--- src/rtl/wb_sequencer_pkg.sv ---
// Shared types and constants for the writeback sequencer: bundle layout,
// register/data widths and the "live write" rule used by every port decision.
package wb_sequencer_pkg;

    localparam int REG_ADDR_W = 5;
    localparam int DATA_W     = 32;
    localparam logic [REG_ADDR_W-1:0] ZERO_REG = 5'd0;

    typedef struct packed {
        logic                  wen0;
        logic [REG_ADDR_W-1:0] waddr0;
        logic [DATA_W-1:0]     wdata0;
        logic                  wen1;
        logic [REG_ADDR_W-1:0] waddr1;
        logic [DATA_W-1:0]     wdata1;
    } wb_bundle_t;

    // A write only reaches the register file when enabled and not aimed at r0.
    function automatic logic port_live(input logic wen, input logic [REG_ADDR_W-1:0] waddr);
        return wen && (waddr != ZERO_REG);
    endfunction

endpackage

--- src/rtl/wb_sequencer_if.sv ---
// Bundle, register-file write, scoreboard and forwarding signals of the
// writeback sequencer; master = memory stage / decode side, slave = sequencer.
interface wb_sequencer_if
    import wb_sequencer_pkg::*;
#(
    parameter int DEPTH = 2
) ();

    localparam int CNT_W = $clog2(DEPTH) + 1;

    logic                  in_valid;
    logic                  in_ready;
    logic                  in_wen0;
    logic [REG_ADDR_W-1:0] in_waddr0;
    logic [DATA_W-1:0]     in_wdata0;
    logic                  in_wen1;
    logic [REG_ADDR_W-1:0] in_waddr1;
    logic [DATA_W-1:0]     in_wdata1;
    logic                  stall;
    logic                  wen0;
    logic [REG_ADDR_W-1:0] waddr0;
    logic [DATA_W-1:0]     wdata0;
    logic                  wen1;
    logic [REG_ADDR_W-1:0] waddr1;
    logic [DATA_W-1:0]     wdata1;
    logic                  sb_set;
    logic [REG_ADDR_W-1:0] sb_addr;
    logic [REG_ADDR_W-1:0] raddr0;
    logic [REG_ADDR_W-1:0] raddr1;
    logic                  busy0;
    logic                  busy1;
    logic                  fwd_hit0;
    logic                  fwd_hit1;
    logic [DATA_W-1:0]     fwd_data0;
    logic [DATA_W-1:0]     fwd_data1;
    logic [CNT_W-1:0]      occupancy;

    modport master (
        output in_valid, in_wen0, in_waddr0, in_wdata0, in_wen1, in_waddr1, in_wdata1,
        output stall, sb_set, sb_addr, raddr0, raddr1,
        input  in_ready, wen0, waddr0, wdata0, wen1, waddr1, wdata1,
        input  busy0, busy1, fwd_hit0, fwd_hit1, fwd_data0, fwd_data1, occupancy
    );

    modport slave (
        input  in_valid, in_wen0, in_waddr0, in_wdata0, in_wen1, in_waddr1, in_wdata1,
        input  stall, sb_set, sb_addr, raddr0, raddr1,
        output in_ready, wen0, waddr0, wdata0, wen1, waddr1, wdata1,
        output busy0, busy1, fwd_hit0, fwd_hit1, fwd_data0, fwd_data1, occupancy
    );

endinterface

--- src/rtl/wb_sequencer_fwd_match.sv ---
// wb_fwd_match: youngest buffered write to one source register, port 0 over
// port 1 within a bundle. Compiled only when WB_FORWARD_EN is defined.
`ifdef WB_FORWARD_EN
module wb_fwd_match
    import wb_sequencer_pkg::*;
#(
    parameter  int DEPTH = 2,
    localparam int PTR_W = (DEPTH > 1) ? $clog2(DEPTH) : 1,
    localparam int CNT_W = $clog2(DEPTH) + 1
) (
    input  wb_bundle_t [DEPTH-1:0] entries,
    input  logic [PTR_W-1:0]       rd_ptr,
    input  logic [CNT_W-1:0]       count,
    input  logic [REG_ADDR_W-1:0]  raddr,
    output logic                   hit,
    output logic [DATA_W-1:0]      data
);

    wb_bundle_t       entry_s;
    logic [PTR_W-1:0] idx_s;
    logic             m0_s;
    logic             m1_s;

    // Walk oldest to youngest so a later match overrides an earlier one.
    always_comb begin
        hit     = 1'b0;
        data    = '0;
        entry_s = '0;
        idx_s   = '0;
        m0_s    = 1'b0;
        m1_s    = 1'b0;
        for (int i = 0; i < DEPTH; i++) begin
            idx_s   = rd_ptr + PTR_W'(i);
            entry_s = entries[idx_s];
            m0_s    = (CNT_W'(i) < count) && port_live(entry_s.wen0, entry_s.waddr0)
                      && (entry_s.waddr0 == raddr);
            m1_s    = (CNT_W'(i) < count) && port_live(entry_s.wen1, entry_s.waddr1)
                      && (entry_s.waddr1 == raddr);
            hit     = hit | m0_s | m1_s;
            data    = m0_s ? entry_s.wdata0 : (m1_s ? entry_s.wdata1 : data);
        end
    end

endmodule
`endif

--- src/rtl/wb_sequencer.sv ---
// Writeback sequencer: bundle FIFO feeding both register-file write ports,
// pending-write scoreboard, and optional forwarding (define WB_FORWARD_EN).
module wb_sequencer
    import wb_sequencer_pkg::*;
#(
    parameter int DEPTH = 2
) (
    input  logic          clk,
    input  logic          rst_n,
    wb_sequencer_if.slave bus
);

    localparam int PTR_W = (DEPTH > 1) ? $clog2(DEPTH) : 1;
    localparam int CNT_W = $clog2(DEPTH) + 1;
    localparam logic [CNT_W-1:0] DEPTH_C = CNT_W'(DEPTH);
    localparam logic [CNT_W-1:0] ONE_C   = CNT_W'(1);

    wb_bundle_t [DEPTH-1:0] mem_r;
    logic [PTR_W-1:0]       wr_ptr_r;
    logic [PTR_W-1:0]       rd_ptr_r;
    logic [CNT_W-1:0]       count_r;
    logic [31:0]            busy_r;

    wb_bundle_t             in_bundle_s;
    wb_bundle_t             head_s;
    logic                   nonempty_s;
    logic                   in_ready_s;
    logic                   push_s;
    logic                   pop_s;
    logic                   wen0_s;
    logic                   wen1_s;
    logic [REG_ADDR_W-1:0]  waddr0_s;
    logic [REG_ADDR_W-1:0]  waddr1_s;
    logic [DATA_W-1:0]      wdata0_s;
    logic [DATA_W-1:0]      wdata1_s;
    logic [31:0]            clr_mask_s;
    logic [31:0]            set_mask_s;

    assign in_bundle_s = '{wen0:   bus.in_wen0,   waddr0: bus.in_waddr0, wdata0: bus.in_wdata0,
                           wen1:   bus.in_wen1,   waddr1: bus.in_waddr1, wdata1: bus.in_wdata1};
    assign nonempty_s  = (count_r != '0);
    assign in_ready_s  = (count_r < DEPTH_C);
    assign push_s      = bus.in_valid && in_ready_s;
    assign pop_s       = nonempty_s && !bus.stall;
    assign head_s      = mem_r[rd_ptr_r];

    // Bundle FIFO storage, pointers and occupancy.
    always_ff @(posedge clk or negedge rst_n) begin
        if (!rst_n) begin
            mem_r    <= '0;
            wr_ptr_r <= '0;
            rd_ptr_r <= '0;
            count_r  <= '0;
        end else begin
            if (push_s) begin
                mem_r[wr_ptr_r] <= in_bundle_s;
                wr_ptr_r        <= wr_ptr_r + PTR_W'(1);
            end
            if (pop_s) begin
                rd_ptr_r <= rd_ptr_r + PTR_W'(1);
            end
            case ({push_s, pop_s})
                2'b10:   count_r <= count_r + ONE_C;
                2'b01:   count_r <= count_r - ONE_C;
                default: count_r <= count_r;
            endcase
        end
    end

    // Head bundle to write ports; a same-register pair keeps only port 0.
    always_comb begin
        wen0_s   = 1'b0;
        wen1_s   = 1'b0;
        waddr0_s = '0;
        waddr1_s = '0;
        wdata0_s = '0;
        wdata1_s = '0;
        if (nonempty_s) begin
            waddr0_s = head_s.waddr0;
            waddr1_s = head_s.waddr1;
            wdata0_s = head_s.wdata0;
            wdata1_s = head_s.wdata1;
            wen0_s   = !bus.stall && port_live(head_s.wen0, head_s.waddr0);
            wen1_s   = !bus.stall && port_live(head_s.wen1, head_s.waddr1)
                       && !(wen0_s && (head_s.waddr1 == head_s.waddr0));
        end else begin
            wen0_s   = 1'b0;
            wen1_s   = 1'b0;
        end
    end

    assign clr_mask_s = (wen0_s ? (32'd1 << waddr0_s) : 32'd0)
                      | (wen1_s ? (32'd1 << waddr1_s) : 32'd0);
    assign set_mask_s = port_live(bus.sb_set, bus.sb_addr) ? (32'd1 << bus.sb_addr) : 32'd0;

    // Pending-write scoreboard; a set in the same cycle as a clear wins.
    always_ff @(posedge clk or negedge rst_n) begin
        if (!rst_n) begin
            busy_r <= 32'd0;
        end else begin
            busy_r <= (busy_r & ~clr_mask_s) | set_mask_s;
        end
    end

    assign bus.in_ready  = in_ready_s;
    assign bus.occupancy = count_r;
    assign bus.wen0      = wen0_s;
    assign bus.waddr0    = waddr0_s;
    assign bus.wdata0    = wdata0_s;
    assign bus.wen1      = wen1_s;
    assign bus.waddr1    = waddr1_s;
    assign bus.wdata1    = wdata1_s;
    assign bus.busy0     = (bus.raddr0 != ZERO_REG) && busy_r[bus.raddr0];
    assign bus.busy1     = (bus.raddr1 != ZERO_REG) && busy_r[bus.raddr1];

`ifdef WB_FORWARD_EN
    wb_fwd_match #(.DEPTH(DEPTH)) u_fwd0 (
        .entries (mem_r),
        .rd_ptr  (rd_ptr_r),
        .count   (count_r),
        .raddr   (bus.raddr0),
        .hit     (bus.fwd_hit0),
        .data    (bus.fwd_data0)
    );

    wb_fwd_match #(.DEPTH(DEPTH)) u_fwd1 (
        .entries (mem_r),
        .rd_ptr  (rd_ptr_r),
        .count   (count_r),
        .raddr   (bus.raddr1),
        .hit     (bus.fwd_hit1),
        .data    (bus.fwd_data1)
    );
`else
    assign bus.fwd_hit0  = 1'b0;
    assign bus.fwd_hit1  = 1'b0;
    assign bus.fwd_data0 = 32'd0;
    assign bus.fwd_data1 = 32'd0;
`endif

endmodule

--- src/flat_wrapper.sv ---
// flat-port wrapper written by rule: the top's interface ports become plain ports
module wb_sequencer_flat import wb_sequencer_pkg::*;
#(
    parameter int DEPTH = 2
)
  (clk, rst_n, bus_in_valid, bus_in_wen0, bus_in_waddr0, bus_in_wdata0, bus_in_wen1, bus_in_waddr1, bus_in_wdata1, bus_stall, bus_sb_set, bus_sb_addr, bus_raddr0, bus_raddr1, bus_in_ready, bus_wen0, bus_waddr0, bus_wdata0, bus_wen1, bus_waddr1, bus_wdata1, bus_busy0, bus_busy1, bus_fwd_hit0, bus_fwd_hit1, bus_fwd_data0, bus_fwd_data1, bus_occupancy);
  wb_sequencer_if #(.DEPTH(DEPTH)) bus_i ();
  input  logic clk;
  input  logic rst_n;
  input wire logic [$bits(bus_i.in_valid)-1:0] bus_in_valid;
  input wire logic [$bits(bus_i.in_wen0)-1:0] bus_in_wen0;
  input wire logic [$bits(bus_i.in_waddr0)-1:0] bus_in_waddr0;
  input wire logic [$bits(bus_i.in_wdata0)-1:0] bus_in_wdata0;
  input wire logic [$bits(bus_i.in_wen1)-1:0] bus_in_wen1;
  input wire logic [$bits(bus_i.in_waddr1)-1:0] bus_in_waddr1;
  input wire logic [$bits(bus_i.in_wdata1)-1:0] bus_in_wdata1;
  input wire logic [$bits(bus_i.stall)-1:0] bus_stall;
  input wire logic [$bits(bus_i.sb_set)-1:0] bus_sb_set;
  input wire logic [$bits(bus_i.sb_addr)-1:0] bus_sb_addr;
  input wire logic [$bits(bus_i.raddr0)-1:0] bus_raddr0;
  input wire logic [$bits(bus_i.raddr1)-1:0] bus_raddr1;
  output wire logic [$bits(bus_i.in_ready)-1:0] bus_in_ready;
  output wire logic [$bits(bus_i.wen0)-1:0] bus_wen0;
  output wire logic [$bits(bus_i.waddr0)-1:0] bus_waddr0;
  output wire logic [$bits(bus_i.wdata0)-1:0] bus_wdata0;
  output wire logic [$bits(bus_i.wen1)-1:0] bus_wen1;
  output wire logic [$bits(bus_i.waddr1)-1:0] bus_waddr1;
  output wire logic [$bits(bus_i.wdata1)-1:0] bus_wdata1;
  output wire logic [$bits(bus_i.busy0)-1:0] bus_busy0;
  output wire logic [$bits(bus_i.busy1)-1:0] bus_busy1;
  output wire logic [$bits(bus_i.fwd_hit0)-1:0] bus_fwd_hit0;
  output wire logic [$bits(bus_i.fwd_hit1)-1:0] bus_fwd_hit1;
  output wire logic [$bits(bus_i.fwd_data0)-1:0] bus_fwd_data0;
  output wire logic [$bits(bus_i.fwd_data1)-1:0] bus_fwd_data1;
  output wire logic [$bits(bus_i.occupancy)-1:0] bus_occupancy;
  assign bus_i.in_valid = bus_in_valid;
  assign bus_i.in_wen0 = bus_in_wen0;
  assign bus_i.in_waddr0 = bus_in_waddr0;
  assign bus_i.in_wdata0 = bus_in_wdata0;
  assign bus_i.in_wen1 = bus_in_wen1;
  assign bus_i.in_waddr1 = bus_in_waddr1;
  assign bus_i.in_wdata1 = bus_in_wdata1;
  assign bus_i.stall = bus_stall;
  assign bus_i.sb_set = bus_sb_set;
  assign bus_i.sb_addr = bus_sb_addr;
  assign bus_i.raddr0 = bus_raddr0;
  assign bus_i.raddr1 = bus_raddr1;
  assign bus_in_ready = bus_i.in_ready;
  assign bus_wen0 = bus_i.wen0;
  assign bus_waddr0 = bus_i.waddr0;
  assign bus_wdata0 = bus_i.wdata0;
  assign bus_wen1 = bus_i.wen1;
  assign bus_waddr1 = bus_i.waddr1;
  assign bus_wdata1 = bus_i.wdata1;
  assign bus_busy0 = bus_i.busy0;
  assign bus_busy1 = bus_i.busy1;
  assign bus_fwd_hit0 = bus_i.fwd_hit0;
  assign bus_fwd_hit1 = bus_i.fwd_hit1;
  assign bus_fwd_data0 = bus_i.fwd_data0;
  assign bus_fwd_data1 = bus_i.fwd_data1;
  assign bus_occupancy = bus_i.occupancy;
  wb_sequencer #(.DEPTH(DEPTH)) u_core (.clk(clk), .rst_n(rst_n), .bus(bus_i));
endmodule
--- config.mk ---
export PLATFORM = asap7
export DESIGN_NAME = wb_sequencer_flat
export DESIGN_NICKNAME = d
export VERILOG_FILES = /design/src/rtl/wb_sequencer_pkg.sv /design/src/rtl/wb_sequencer_if.sv /design/src/rtl/wb_sequencer_fwd_match.sv /design/src/rtl/wb_sequencer.sv /design/src/flat_wrapper.sv
export SDC_FILE = /design/constraint.sdc
export NUM_CORES = 1
export LEC_CHECK = 0
export BUFFER_PORTS_ARGS = -buffer_cell BUFx2_ASAP7_75t_R
export CORE_UTILIZATION = 51
export CORNER = TC
export DETAILED_ROUTE_END_ITERATION = 10
export PLACE_DENSITY = 0.78
export SLEW_MARGIN = 10
export SYNTH_ARGS = -nofsm -noshare
export SYNTH_HDL_FRONTEND = slang
export SYNTH_SLANG_ARGS = --single-unit
--- constraint.sdc ---
# times in ps, capacitances in fF
create_clock -name clk -period 322 [get_ports clk]
set_clock_uncertainty 20 [all_clocks]
set_input_delay 16.1 -clock clk [delete_from_list [all_inputs] [get_ports clk]]
set_output_delay 16.1 -clock clk [all_outputs]
set_load 2 [all_outputs]
# After elaboration in Yosys (flattened, before gate mapping)
# Cells that the tools add are included.
[op_classes]
add_sub_neg = 4
order_cmp = 6
eq_ne = 3
n_shift = 3
n_mux = 19
bitwise = 4
reduce_logical = 21
[op_table]
columns = ["op", "n"]
rows = [
  ["two-way mux 76 bit", 3],
  ["two-way mux 32 bit", 5],
  ["bitwise mux 152 bit", 1],
  ["<< shifter 1 x 5 -> 32 bit, first input constant", 3],
  ["demux 76 bit (select 1 bit)", 1],
  ["bitwise OR 32 bit", 2],
  ["bitwise AND 32 bit", 1],
  ["NOT 32 bit", 1],
  ["nonzero test 5 bit", 5],
  ["logical AND 1 bit", 12],
  ["less-than comparator 5 x 6 -> 1 bit, second input constant", 2],
  ["binary-select mux 1 bit (select 5 bit)", 2],
  ["two-way mux 5 bit", 2],
  ["== test 5 bit", 1],
  ["less-than comparator 1 x 2 -> 1 bit, second input constant", 2],
  ["two-way mux 1 bit", 4],
  ["one-hot mux 2 bit (2 select lines)", 1],
  ["nonzero test 2 bit", 2],
  ["adder 1 bit, second input constant", 2],
  ["adder 2 x 1 -> 2 bit, second input constant", 1],
  ["== test 2 x 1 -> 1 bit, second input constant", 1],
  ["== test 2 bit, second input constant", 1],
  ["logical NOT 1 bit", 2],
  ["less-than comparator 2 bit, second input constant", 1],
  ["other kinds (2)", 2],
]
[totals]
ff_bits = 188
in_bits = 96
output_inout_bits = 147
word_cells = 76

# Depth between registers and ports, before layout
# Gate-level depths: netlist (run 1).
[depth]
depth_word = 14
ltp_mapped = 9
mapped_depth_nobuf = 7

# Least setup slack after synthesis (run 1)
# No wires, ideal clock.
[synth_timing]
path_type = "register -> register"
startpoint = "reg u_core.rd_ptr_r"
endpoint = "reg u_core.busy_r[12]"
setup_ps = 27.2
arrival_time_ps = 274.2
required_ps = 274.8
path_slack_ps = 0.6
stages_incl_launch_ff = 10
path_buffers = 3
period_less_slack_ps = 321.4
cell_sequence = "DFFASRHQNx1 > BUFx6f > AND2x2 > AO21x1 > BUFx6f > XNOR2x1 > OR4x1 > BUFx6f > AND5x1 > OAI22x1"
[synth_between]
elab_chain_cells = 14
word_cells_on_any_way = 24
cone_classes = "eq/ne (1); shift (2); mux (8); bitwise (4); reduce/logical (9)"
[synth_lines]
columns = ["element", "line_no", "rtl"]
rows = [
  ["start: declaration", "wb_sequencer.sv:20", "logic [PTR_W-1:0] rd_ptr_r;"],
  ["start signal: assignment", "wb_sequencer.sv:60", "rd_ptr_r <= rd_ptr_r + PTR_W'(1);"],
  ["two-way mux 76 bit (not written as such) (*) (2 in series)", "wb_sequencer.sv:45", "assign head_s = mem_r[rd_ptr_r];"],
  ["nonzero test 5 bit", "wb_sequencer_pkg.sv:20", "return wen && (waddr != ZERO_REG);"],
  ["logical AND 1 bit", "wb_sequencer_pkg.sv:20", ""],
  ["logical AND 1 bit", "wb_sequencer.sv:83", "wen0_s = !bus.stall && port_live(head_s.wen0, head_s.waddr0);"],
  ["logical AND 1 bit", "wb_sequencer.sv:85", "&& !(wen0_s && (head_s.waddr1 == head_s.waddr0));"],
  ["logical NOT 1 bit", "wb_sequencer.sv:85", ""],
  ["logical AND 1 bit", "wb_sequencer.sv:85", ""],
  ["two-way mux 1 bit", "wb_sequencer.sv:78", "if (nonempty_s) begin"],
  ["two-way mux 32 bit", "wb_sequencer.sv:93", "| (wen1_s ? (32'd1 << waddr1_s) : 32'd0);"],
  ["bitwise OR 32 bit (*)", "wb_sequencer.sv:93", ""],
  ["NOT 32 bit (*)", "wb_sequencer.sv:101", "busy_r <= (busy_r & ~clr_mask_s) | set_mask_s;"],
  ["bitwise AND 32 bit (*)", "wb_sequencer.sv:101", ""],
  ["bitwise OR 32 bit (*)", "wb_sequencer.sv:101", ""],
  ["end signal: assignment", "wb_sequencer.sv:101", ""],
  ["end: declaration", "wb_sequencer.sv:22", "logic [31:0] busy_r;"],
]
# Mark *: on every way between the ends. The rest lies on a longest branch, timed or not. The select of a mux whose other input is x is not followed.
# A chain may end at the register's enable or synchronous reset.

# Worst setup path after layout (run 1)
[layout_timing]
startpoint = "reg u_core.rd_ptr_r"
endpoint = "out bus_wen1"
[layout_between]
elab_chain_cells = 9
word_cells_on_any_way = 13
cone_classes = "eq/ne (1); mux (3); reduce/logical (9)"
[layout_lines]
columns = ["element", "line_no", "rtl"]
rows = [
  ["two-way mux 76 bit (not written as such) (*) (2 in series)", "wb_sequencer.sv:45", ""],
  ["nonzero test 5 bit", "wb_sequencer_pkg.sv:20", ""],
  ["logical AND 1 bit", "wb_sequencer_pkg.sv:20", ""],
  ["logical AND 1 bit", "wb_sequencer.sv:83", ""],
  ["logical AND 1 bit", "wb_sequencer.sv:85", ""],
  ["logical NOT 1 bit", "wb_sequencer.sv:85", ""],
  ["logical AND 1 bit (*)", "wb_sequencer.sv:85", ""],
  ["two-way mux 1 bit (*)", "wb_sequencer.sv:78", ""],
  ["end: declaration", "flat_wrapper.sv:26", "output wire logic [$bits(bus_i.wen1)-1:0] bus_wen1;"],
]
# Marks and branches as above.

==> out/metrics.cfg, run 1 <==
[outcome]
outcome = finished with violations
violations = negative setup slack

[grt]
use_m3_pct = 31.5
grt_util_m2_pct = 31.6
grt_util_m4_pct = 3.46
grt_max_degree = 71
grt_most_used_layer = M2
track_usage_pct = 14.6
grt_pass1_vias = 14152
grt-ovfl-total = 0
grt_pass1_wl_um = 7300

[clocking]
cts_buffer_depth = 2
cts_root_buf = BUFx4
path_clk_slew_ps = 18
cts_htree_levels = 4
cts.sinks = 187
clock_latency_ps = 90
cts_tree = done
cts_buffers = 17

[power_and_ir_drop]
cellPowerDensity_nw_per_um2 = 23300
ir_drop_uv = 8750
total_leakage_power_nw = 189

[die]
rows = 65
ioPinCount = 243
die_h_um = 19.8
die_area_sq_um = 393
core_area_sq_um = 312
initial_utilization_pct = 52.0
die_w_um = 19.8

[timing]
drv_slew = 0
finalSetupViolCount = 111
hold_viol = 0
layout_worst_path_cycle_share_pct = 125
maxSlewHeadroom_pct = 33.3
rsz0062_at_grt = yes
max_freq_ghz = 2.47
timing.final.ws_setup_ps = -82.1
worst_slew_pin_slew_ps = 214
period_needed_ps = 404

[placement]
routabilityCongestion = 0.604
portBuffers = 176
dp_hpwl_um = 2670
dp.cells = 1689
placed_area_sq_um = 185

[synth]
syn_avg_cell_area_sq_um = 0.133
synthesis.area_sq_um = 162
synth_top_cell_area_share_pct = 43.7
yosysWarningCount = 1
yosysSeqAreaShare_pct = 43.7
synthCells = 1222
synth_seq_cells = 187
yosysTopAreaCell = DFFASRHQNx1
ys_top_cells_by_area = DFFASRHQNx1 44%, AO21x1 9.7%, OA211x2 6.5%
synthDistinctLibCells = 39

[routing]
firstDrtPassIters = 4
antenna_left = 0
drc_errors = 0
routedWlPerCell_um = 2.37
vias = 16006
via_per_inst = 7.21
first_iter_violations = 431
drt-total-wl_um = 5270

[worst_setup_path]
crit_path_start = u_core.rd_ptr_r
end_kind = output pin
crit_arrival_ps = 368
reg2reg_to = u_core.busy_r[28]
reg2reg_slack_ps = -59
rr_worst_depth = 12
crit_required_ps = 286
worstSetupPathType = register to output pin
cp-start-kind = register
crit_fanout = 6
reg2reg_from = u_core.rd_ptr_r

[min_path]
hold_depth = 7
hp-class = input pin to register
hp-start = bus_in_valid
holdPathEnd = u_core.bus.occupancy[1]

[finish]
fill_cells = 1237
drive_gt1_share_pct = 47.7
fin_area_sq_um = 242
nNetsFinal = 2174
syn_to_final_growth_pct = 49.4
final_cells = 2221
diodes = 0

[flow_run]
cap_violations = 0

-- critical path, cell delays in order, from the launching register on --
cell and delay (ps):
DFFASRHQNx1 72, BUFx6f 30, BUFx12f 20, NAND2x2 9, OA211x2 35, OAI21x1 13, OR4x1 41, BUFx6f 22
AND2x4 18, BUFx6f 16
-- layer usage --
| layer | vias to the layer above | wire length [um] |
|---|---|---|
| M1 | 5591 | - |
| M2 | 8373 | 1430 |
| M3 | 1778 | 2790 |
| M4 | 256 | 782 |
| M5 | 4 | 259 |
| M6 | 4 | 1 |
| M7 | - | 6 |
-- worst max path at each step --
stage                              endpoint
after floorplan           u_core.busy_r[12]
after global placement     u_core.busy_r[9]
after detailed placement  u_core.busy_r[29]
after CTS                          bus_wen1
after global routing               bus_wen1
final                              bus_wen1
-- repair_timing --
item / 4_1_cts / 5_1_grt
cloned: 21 / 1
setup buffers: 33 / 17
pin swaps: 83 / 117
setup endpoints to repair: 108 / 116
hold buffers: 356 / 77
endpoints found under the hold margin: 341 / 75
-- cell families (layout without fill, tap and decap cells) --
logic type / after synthesis / after routing / synth area share, %
buffers and inverters: 267 / 883 / 10.4
xor gates and xnor gates: 13 / 13 / 1.30
other: 2 / 253 / 0.0540
AOI/OAI and AO/OA: 353 / 353 / 22.2
DFF: 187 / 187 / 43.7
and+or+nand+nor: 400 / 402 / 22.3
-- power by group --
part	leakage, nW	switching, W	total [W]	internal (W)
Combinational	149	0.00166	0.00365	0.00199
Sequential	32.8	0.000284	0.00143	0.00115
Clock	7.34	0.000279	0.000560	0.000282
-- layout by cell type, fill, tap and decap left out, types with 6 or more instances in the layout --
cell type,count
NOR2x1,77
BUFx12f,14
NAND2x2,62
TIEHIx1,187
BUFx10,18
OR4x1,21
XOR2x2,7
AOI21x1,20
BUFx8,6
OA21x2,17
TIELOx1,66
AND4x1,20
OAI21x1,19
AND3x1,88
DFFASRHQNx1,187
OR3x1,32
NAND2x1,54
OAI22x1,7
BUFx3,89
AND2x2,17
AND2x4,13
INVx1,108
AO32x1,14
BUFx6f,95
OA211x2,91
BUFx2,530
AO21x1,179
-- synth_stat cells, drive strengths merged --
cell type / n
AO221: 1
OR5: 4
AND3: 91
OA211: 91
AND4: 21
BUF: 155
OR2: 1
OAI22: 7
AO22: 1
TIELO: 1
XNOR2: 6
DFFASRHQN: 187
NOR2: 78
AOI21: 20
OR3: 32
AO21: 181
TIEHI: 1
OA21: 17
AND5: 6
INV: 112
NOR3: 1
XOR2: 7
NAND2: 116
OAI21: 19
AO32: 14
AOI22: 2
AND2: 29
OR4: 21
-- layout make-up --
cell class	instances	area [sq um]	area share, %
Clock inverter	10	1.20	0.494
Clock buffer	22	4.17	1.72
Sequential cell	187	70.9	29.3
Multi-Input combinational cell	768	79.4	32.8
Tie cell	253	11.1	4.57
Tap cell	130	3.79	1.57
Inverter	112	5.02	2.07
Timing Repair Buffer	739	66.7	27.5
-- stage by stage --
stage | TNS, ps | worst slack [ps] | power, W | hold slack [ps] | util (%)
floorplan | 0 | 0.563 | 0.00327 | -25.1 | -
global placement | -104 | -8.63 | 0.00382 | 17.9 | 59.2
detailed placement | -220 | -10.7 | 0.00384 | 15.6 | 59.2
CTS | -3512 | -80.3 | 0.00526 | -56.0 | 74.0
global route | -4737 | -90.8 | 0.00577 | 0.909 | 77.7
finish | -3939 | -82.1 | 0.00564 | 4.16 | 77.7
-- state kept, by name, indices dropped and copies added (netlist names) --
name                  count
u_core.mem_r            152
u_core.wr_ptr_r           1
u_core.bus.occupancy      2
u_core.rd_ptr_r           1
u_core.busy_r            31
(Power assumes the default switching activity.)
==> inputs of run 2 (changes only) <==
- CORE_ASPECT_RATIO: default -> 1.25
==> out/metrics.cfg, run 2 (synthesis gave the netlist of run 1 again) <==
[clocking]
cts.sinks = 187  ; unchanged
clock_latency_ps = 87  ; -3 ps
cts_htree_levels = 4  ; unchanged
cts_buffer_depth = 2  ; unchanged
path_clk_slew_ps = 18  ; about the same
cts_root_buf = BUFx4
cts_tree = done
cts_buffers = 17  ; unchanged

[die]
die_w_um = 17.9  ; -9.5%
initial_utilization_pct = 51.8  ; -0.19 points
core_area_sq_um = 313  ; +0.36%
ioPinCount = 243  ; unchanged
die_h_um = 21.9  ; +11%
rows = 73  ; +12%
die_area_sq_um = 394  ; +0.12%

[grt]
grt_pass1_vias = 13903  ; -1.8%
track_usage_pct = 14.0  ; -0.61 points
grt_max_degree = 71  ; unchanged
grt-ovfl-total = 0  ; unchanged
grt_pass1_wl_um = 7110  ; -2.7%

[timing]
finalSetupViolCount = 112  ; +0.90%
drv_slew = 0  ; unchanged
period_needed_ps = 407  ; +3.23 ps
worst_slew_pin_slew_ps = 149  ; -65.0 ps
tns_ps = -3432  ; +506 ps
hold-worst-slack_ps = 6.95  ; +2.79 ps
max_freq_ghz = 2.46  ; -0.79%
maxSlewHeadroom_pct = 53.6  ; +20 points
hold_viol = 0  ; unchanged
timing.final.ws_setup_ps = -85.3  ; -3.23 ps
rsz0062_at_grt = yes
layout_worst_path_cycle_share_pct = 126  ; +1.0 points

[min_path]
hp-class = input pin to asynchronous set/reset pin

[worst_setup_path]
cp_common_cell = BUFx6f
crit_required_ps = 286  ; about the same
worstSetupPathType = register to output pin
critical_path.slowest_cell = DFFASRHQNx1
crit_arrival_ps = 371  ; +3 ps
crit_fanout = 7  ; +1
crit_path_cell_trace = BUFx6f, BUFx6f, OR3x1, AO22x1, OR4x1, BUFx3, AND2x4, BUFx6f
cpPeakStageDelay_ps = 67  ; -5 ps
end_kind = output pin
cp-start-kind = register

[routing]
drt-m2-wl_um = 1380  ; -3.8%
first_iter_violations = 463  ; +7.4%
drt-total-wl_um = 5250  ; -0.44%
drc_errors = 0  ; unchanged
vias = 15854  ; -0.95%
firstDrtPassIters = 4  ; unchanged
antenna_left = 0  ; unchanged
wl_m4_um = 723  ; -7.5%
wl_m3_um = 2900  ; +3.8%
routedWlPerCell_um = 2.36  ; -0.57%
via_per_inst = 7.13  ; -1.1%

[placement]
portBuffers = 176  ; unchanged
routabilityCongestion = 0.635  ; +5.1%
dp_hpwl_um = 2710  ; +1.5%

[finish]
final_cell_mix = 536 x BUFx2, 187 x DFFASRHQNx1, 187 x TIEHIx1
final_util_pct = 76.2  ; -1.5 points
largest_reg_flops = 152  ; unchanged
drive_gt1_share_pct = 45.9  ; -1.8 points
diodes = 0  ; unchanged
nNetsFinal = 2162  ; -0.55%
regMostFlops = u_core.mem_r
syn_to_final_growth_pct = 47.0
final_common_cell = BUFx2

[outcome]
outcome = finished with violations
violations = negative setup slack

[power_and_ir_drop]
cellPowerDensity_nw_per_um2 = 23100  ; -0.86%
p_total_w = 0.00550  ; -2.4%
ir_drop_uv = 8430  ; -3.6%
total_leakage_power_nw = 184  ; -2.8%

[flow_run]
cap_violations = 0  ; unchanged

-- run 2: final timing paths --
kind | from | endpoint | slack [ps] | depth (start not counted)
min in group clk | bus_in_valid | u_core.mem_r[70] | 8 | 6
max | u_core.rd_ptr_r | bus_wen1 | -85 | 8
min reg2reg | u_core.mem_r[134] | u_core.mem_r[134] | 50 | 2
max reg2reg | u_core.rd_ptr_r | u_core.busy_r[17] | -41 | 11
max in group asynchronous | rst_n | u_core.mem_r[9] | 183 | 7
min | rst_n | u_core.busy_r[24] | 7 | 6
-- run 2: stage by stage --
stage,area (sq um),setup slack (ps),cells
floorplan,173,0.563,1473
global placement,185,-10.4,1696
detailed placement,185,-13.1,1696
CTS,225,-76.8,2122
global route,238,-93.6,2224
finish,238,-85.3,2224
-- run 2: timing repair --
action | in CTS | in global routing
pin swaps | 61 | 36
endpoints found under the setup margin | 108 | 109
setup buffers | 32 | 12
endpoints found under the hold margin | 354 | 82
hold buffers | 355 | 82
gates cloned | 8 | 8
-- run 2: area by class of cell --
cell class | instances | area (sq um)
repair buffers | 728 | 65.2
well taps | 146 | 4.26
inverters | 112 | 5.04
flip-flops and latches | 187 | 70.9
clock inverters | 8 | 0.729
tie cells | 253 | 11.1
clock buffers | 23 | 4.24
fillers | 1212 | 74.5
multi-input cells | 767 | 76.9
-- run 2: power by group --
group / internal [W] / leakage [nW] / switching, W / total [W]
Sequential: 0.00115 / 32.8 / 0.000261 / 0.00141
Combinational: 0.00193 / 144 / 0.00161 / 0.00355
Clock: 0.000280 / 7.06 / 0.000265 / 0.000545
Total: 0.00336 / 184 / 0.00214 / 0.00550
-- run 2: layer usage --
metal | global-route usage [%] | share of wire, % | up-vias
M7 | 0 | 0 | -
M3 | 31.0 | 55 | 1663
M5 | 4.87 | 4.8 | 0
M4 | 3.53 | 14 | 254
M1 | - | - | 5564
M6 | 0 | 0 | 0
M2 | 28.3 | 26 | 8373
-- run 2: critical path: cells and delay by family (launching register included) --
family | cells | cell delay [ps]
AO/OA/AOI/OAI | 1 | 28
buffers and inverters | 4 | 93
flip-flops | 1 | 67
AND/OR/NAND/NOR | 3 | 91
==> inputs of run 3 (changes only) <==
- CORE_UTILIZATION: 51 -> 52
- CTS_BUF_LIST: default -> BUFx2_ASAP7_75t_R
- PLACE_DENSITY: 0.78 -> 0.8
==> out/metrics.cfg, run 3 (synthesis gave the netlist of run 1 again) <==
[outcome]
outcome = finished with violations
violations = negative setup slack

[timing]
hold_viol = 0  ; unchanged
period_needed_ps = 432  ; +25.0 ps
maxSlewHeadroom_pct = 20.1  ; -33 points
timing.final.ws_setup_ps = -110  ; -25.0 ps
layout_worst_path_cycle_share_pct = 134  ; +7.8 points
rsz0062_at_grt = yes
worst_slew_pin_slew_ps = 256  ; +107 ps
finalSetupViolCount = 109  ; -2.7%
drv_slew = 0  ; unchanged
tns_ps = -6296  ; -2864 ps
max_freq_ghz = 2.31  ; -5.8%

[routing]
drt-m2-wl_um = 1390  ; +1.1%
first_iter_violations = 590  ; +27%
firstDrtPassIters = 4  ; unchanged
vias = 16613  ; +4.8%
wl_m3_um = 3070  ; +5.9%
via_per_inst = 7.22  ; +1.3%
antenna_left = 0  ; unchanged
drt-total-wl_um = 5550  ; +5.8%
wl_m4_um = 749  ; +3.6%
routedWlPerCell_um = 2.41  ; +2.3%
drc_errors = 0  ; unchanged

[die]
die_area_sq_um = 387  ; -1.7%
core_area_sq_um = 305  ; -2.4%
die_h_um = 21.7  ; -0.88%
die_w_um = 17.8  ; -0.86%
initial_utilization_pct = 53.1  ; +1.3 points
rows = 72  ; -1.4%
ioPinCount = 243  ; unchanged

[worst_setup_path]
crit_arrival_ps = 396  ; +25 ps
reg2reg_from = u_core.rd_ptr_r
critical_path.slowest_cell = DFFASRHQNx1
end_kind = output pin
cpPeakStageDelay_ps = 77  ; +10 ps
crit_path_cell_trace = BUFx6f, BUFx6f, BUFx3, BUFx16f, NAND2x2, OA211x2, BUFx2
crit_required_ps = 286  ; about the same
crit_fanout = 46  ; +39
worstSetupPathType = register to output pin
cp_common_cell = BUFx6f
cp-start-kind = register
crit_path_start = u_core.rd_ptr_r

[finish]
final_cell_mix = 663 x BUFx2, 187 x DFFASRHQNx1, 187 x TIEHIx1
syn_to_final_growth_pct = 48.7
largest_reg_flops = 152  ; unchanged
regMostFlops = u_core.mem_r
final_common_cell = BUFx2
drive_gt1_share_pct = 49.2  ; +3.3 points
final_util_pct = 78.9  ; +2.7 points
diodes = 0  ; unchanged
nNetsFinal = 2241  ; +3.7%

[power_and_ir_drop]
cellPowerDensity_nw_per_um2 = 21400  ; -7.4%
total_leakage_power_nw = 181  ; -1.3%
ir_drop_uv = 8720  ; +3.5%

[grt]
use_m3_pct = 32.6  ; +1.6 points
grt_max_degree = 89  ; +25%
grt_pass1_vias = 14081  ; +1.3%
grt_pass1_wl_um = 7290  ; +2.5%
grt_most_used_layer = M3
grt-ovfl-total = 0  ; unchanged
grt_util_m2_pct = 28.8  ; +0.46 points
track_usage_pct = 14.5  ; +0.51 points
grt_util_m4_pct = 3.68  ; +0.14 points

[placement]
routabilityCongestion = 0.634  ; -0.16%
dp_hpwl_um = 2730  ; +0.81%
portBuffers = 176  ; unchanged

[clocking]
path_clk_slew_ps = 49  ; +31 ps
cts_htree_levels = 4  ; unchanged
cts_root_buf = BUFx2
cts_buffer_depth = 2  ; unchanged
cts.sinks = 187  ; unchanged
clock_latency_ps = 95  ; +8 ps
cts_buffers = 17  ; unchanged
cts_tree = done

[min_path]
hp-class = input pin to register
hp-start = bus_in_wdata1[12]

[flow_run]
cap_violations = 0  ; unchanged

[run 3: worst max-delay path: cells and delay by family, from the launching register on]
family / cells / cell delay, ps
buf+inv: 5 / 128
compound gates: 1 / 30
flops: 1 / 77
simple gates: 1 / 29
[run 3: path summary, 6_finish.rpt]
path	slack (ps)	to	cells past startpoint
setup reg to reg	-52	u_core.busy_r[28]	9
hold / removal	11	u_core.mem_r[88]	8
max in group asynchronous	96	u_core.busy_r[2]	7
min in group asynchronous	24	u_core.mem_r[132]	6
hold reg to reg	48	u_core.mem_r[118]	2
setup / recovery	-110	bus_wdata0[19]	7
[run 3: stage by stage]
step	area [sq um]	worst slack (ps)	cells	hold WS [ps]	total power (W)
floorplan	173	0.563	1473	-25.1	0.00327
detailed placement	184	-10.1	1690	10.9	0.00383
finish	241	-110	2300	11.3	0.00515
global placement	184	-7.95	1690	12.3	0.00381
global route	241	-112	2300	2.76	0.00525
CTS	225	-88.3	2124	-70.0	0.00478
[run 3: what timing repair did]
item / CTS / global route
setup buffers: 36 / 10
gates cloned: 13 / 1
hold endpoints to repair: 374 / 100
hold buffers: 356 / 167
endpoints found under the setup margin: 108 / 109
pin swaps: 69 / 43
gates resized for setup: 184 / 56
[run 3: layout make-up]
cell class	instances	area [sq um]
fillers	1070	64.4
repair buffers	807	69.0
tie cells	253	11.1
clock inverters	12	0.948
multi-input cells	767	78.6
clock buffers	18	1.31
inverters	112	5.00
well taps	144	4.20
flip-flops and latches	187	70.9
[run 3: routing by layer]
metal / up-vias / part of all wire (%)
M7: - / 0.072
M6: 2 / 0.036
M5: 4 / 6.0
M4: 306 / 13
M3: 1945 / 55
M2: 8634 / 25
M1: 5722 / -
[run 3: power by group]
group          internal [W]  leakage [nW]  switching, W
Combinational       0.00178           146       0.00161
Sequential          0.00114          32.8      0.000294
Clock             0.0000733          2.28      0.000250
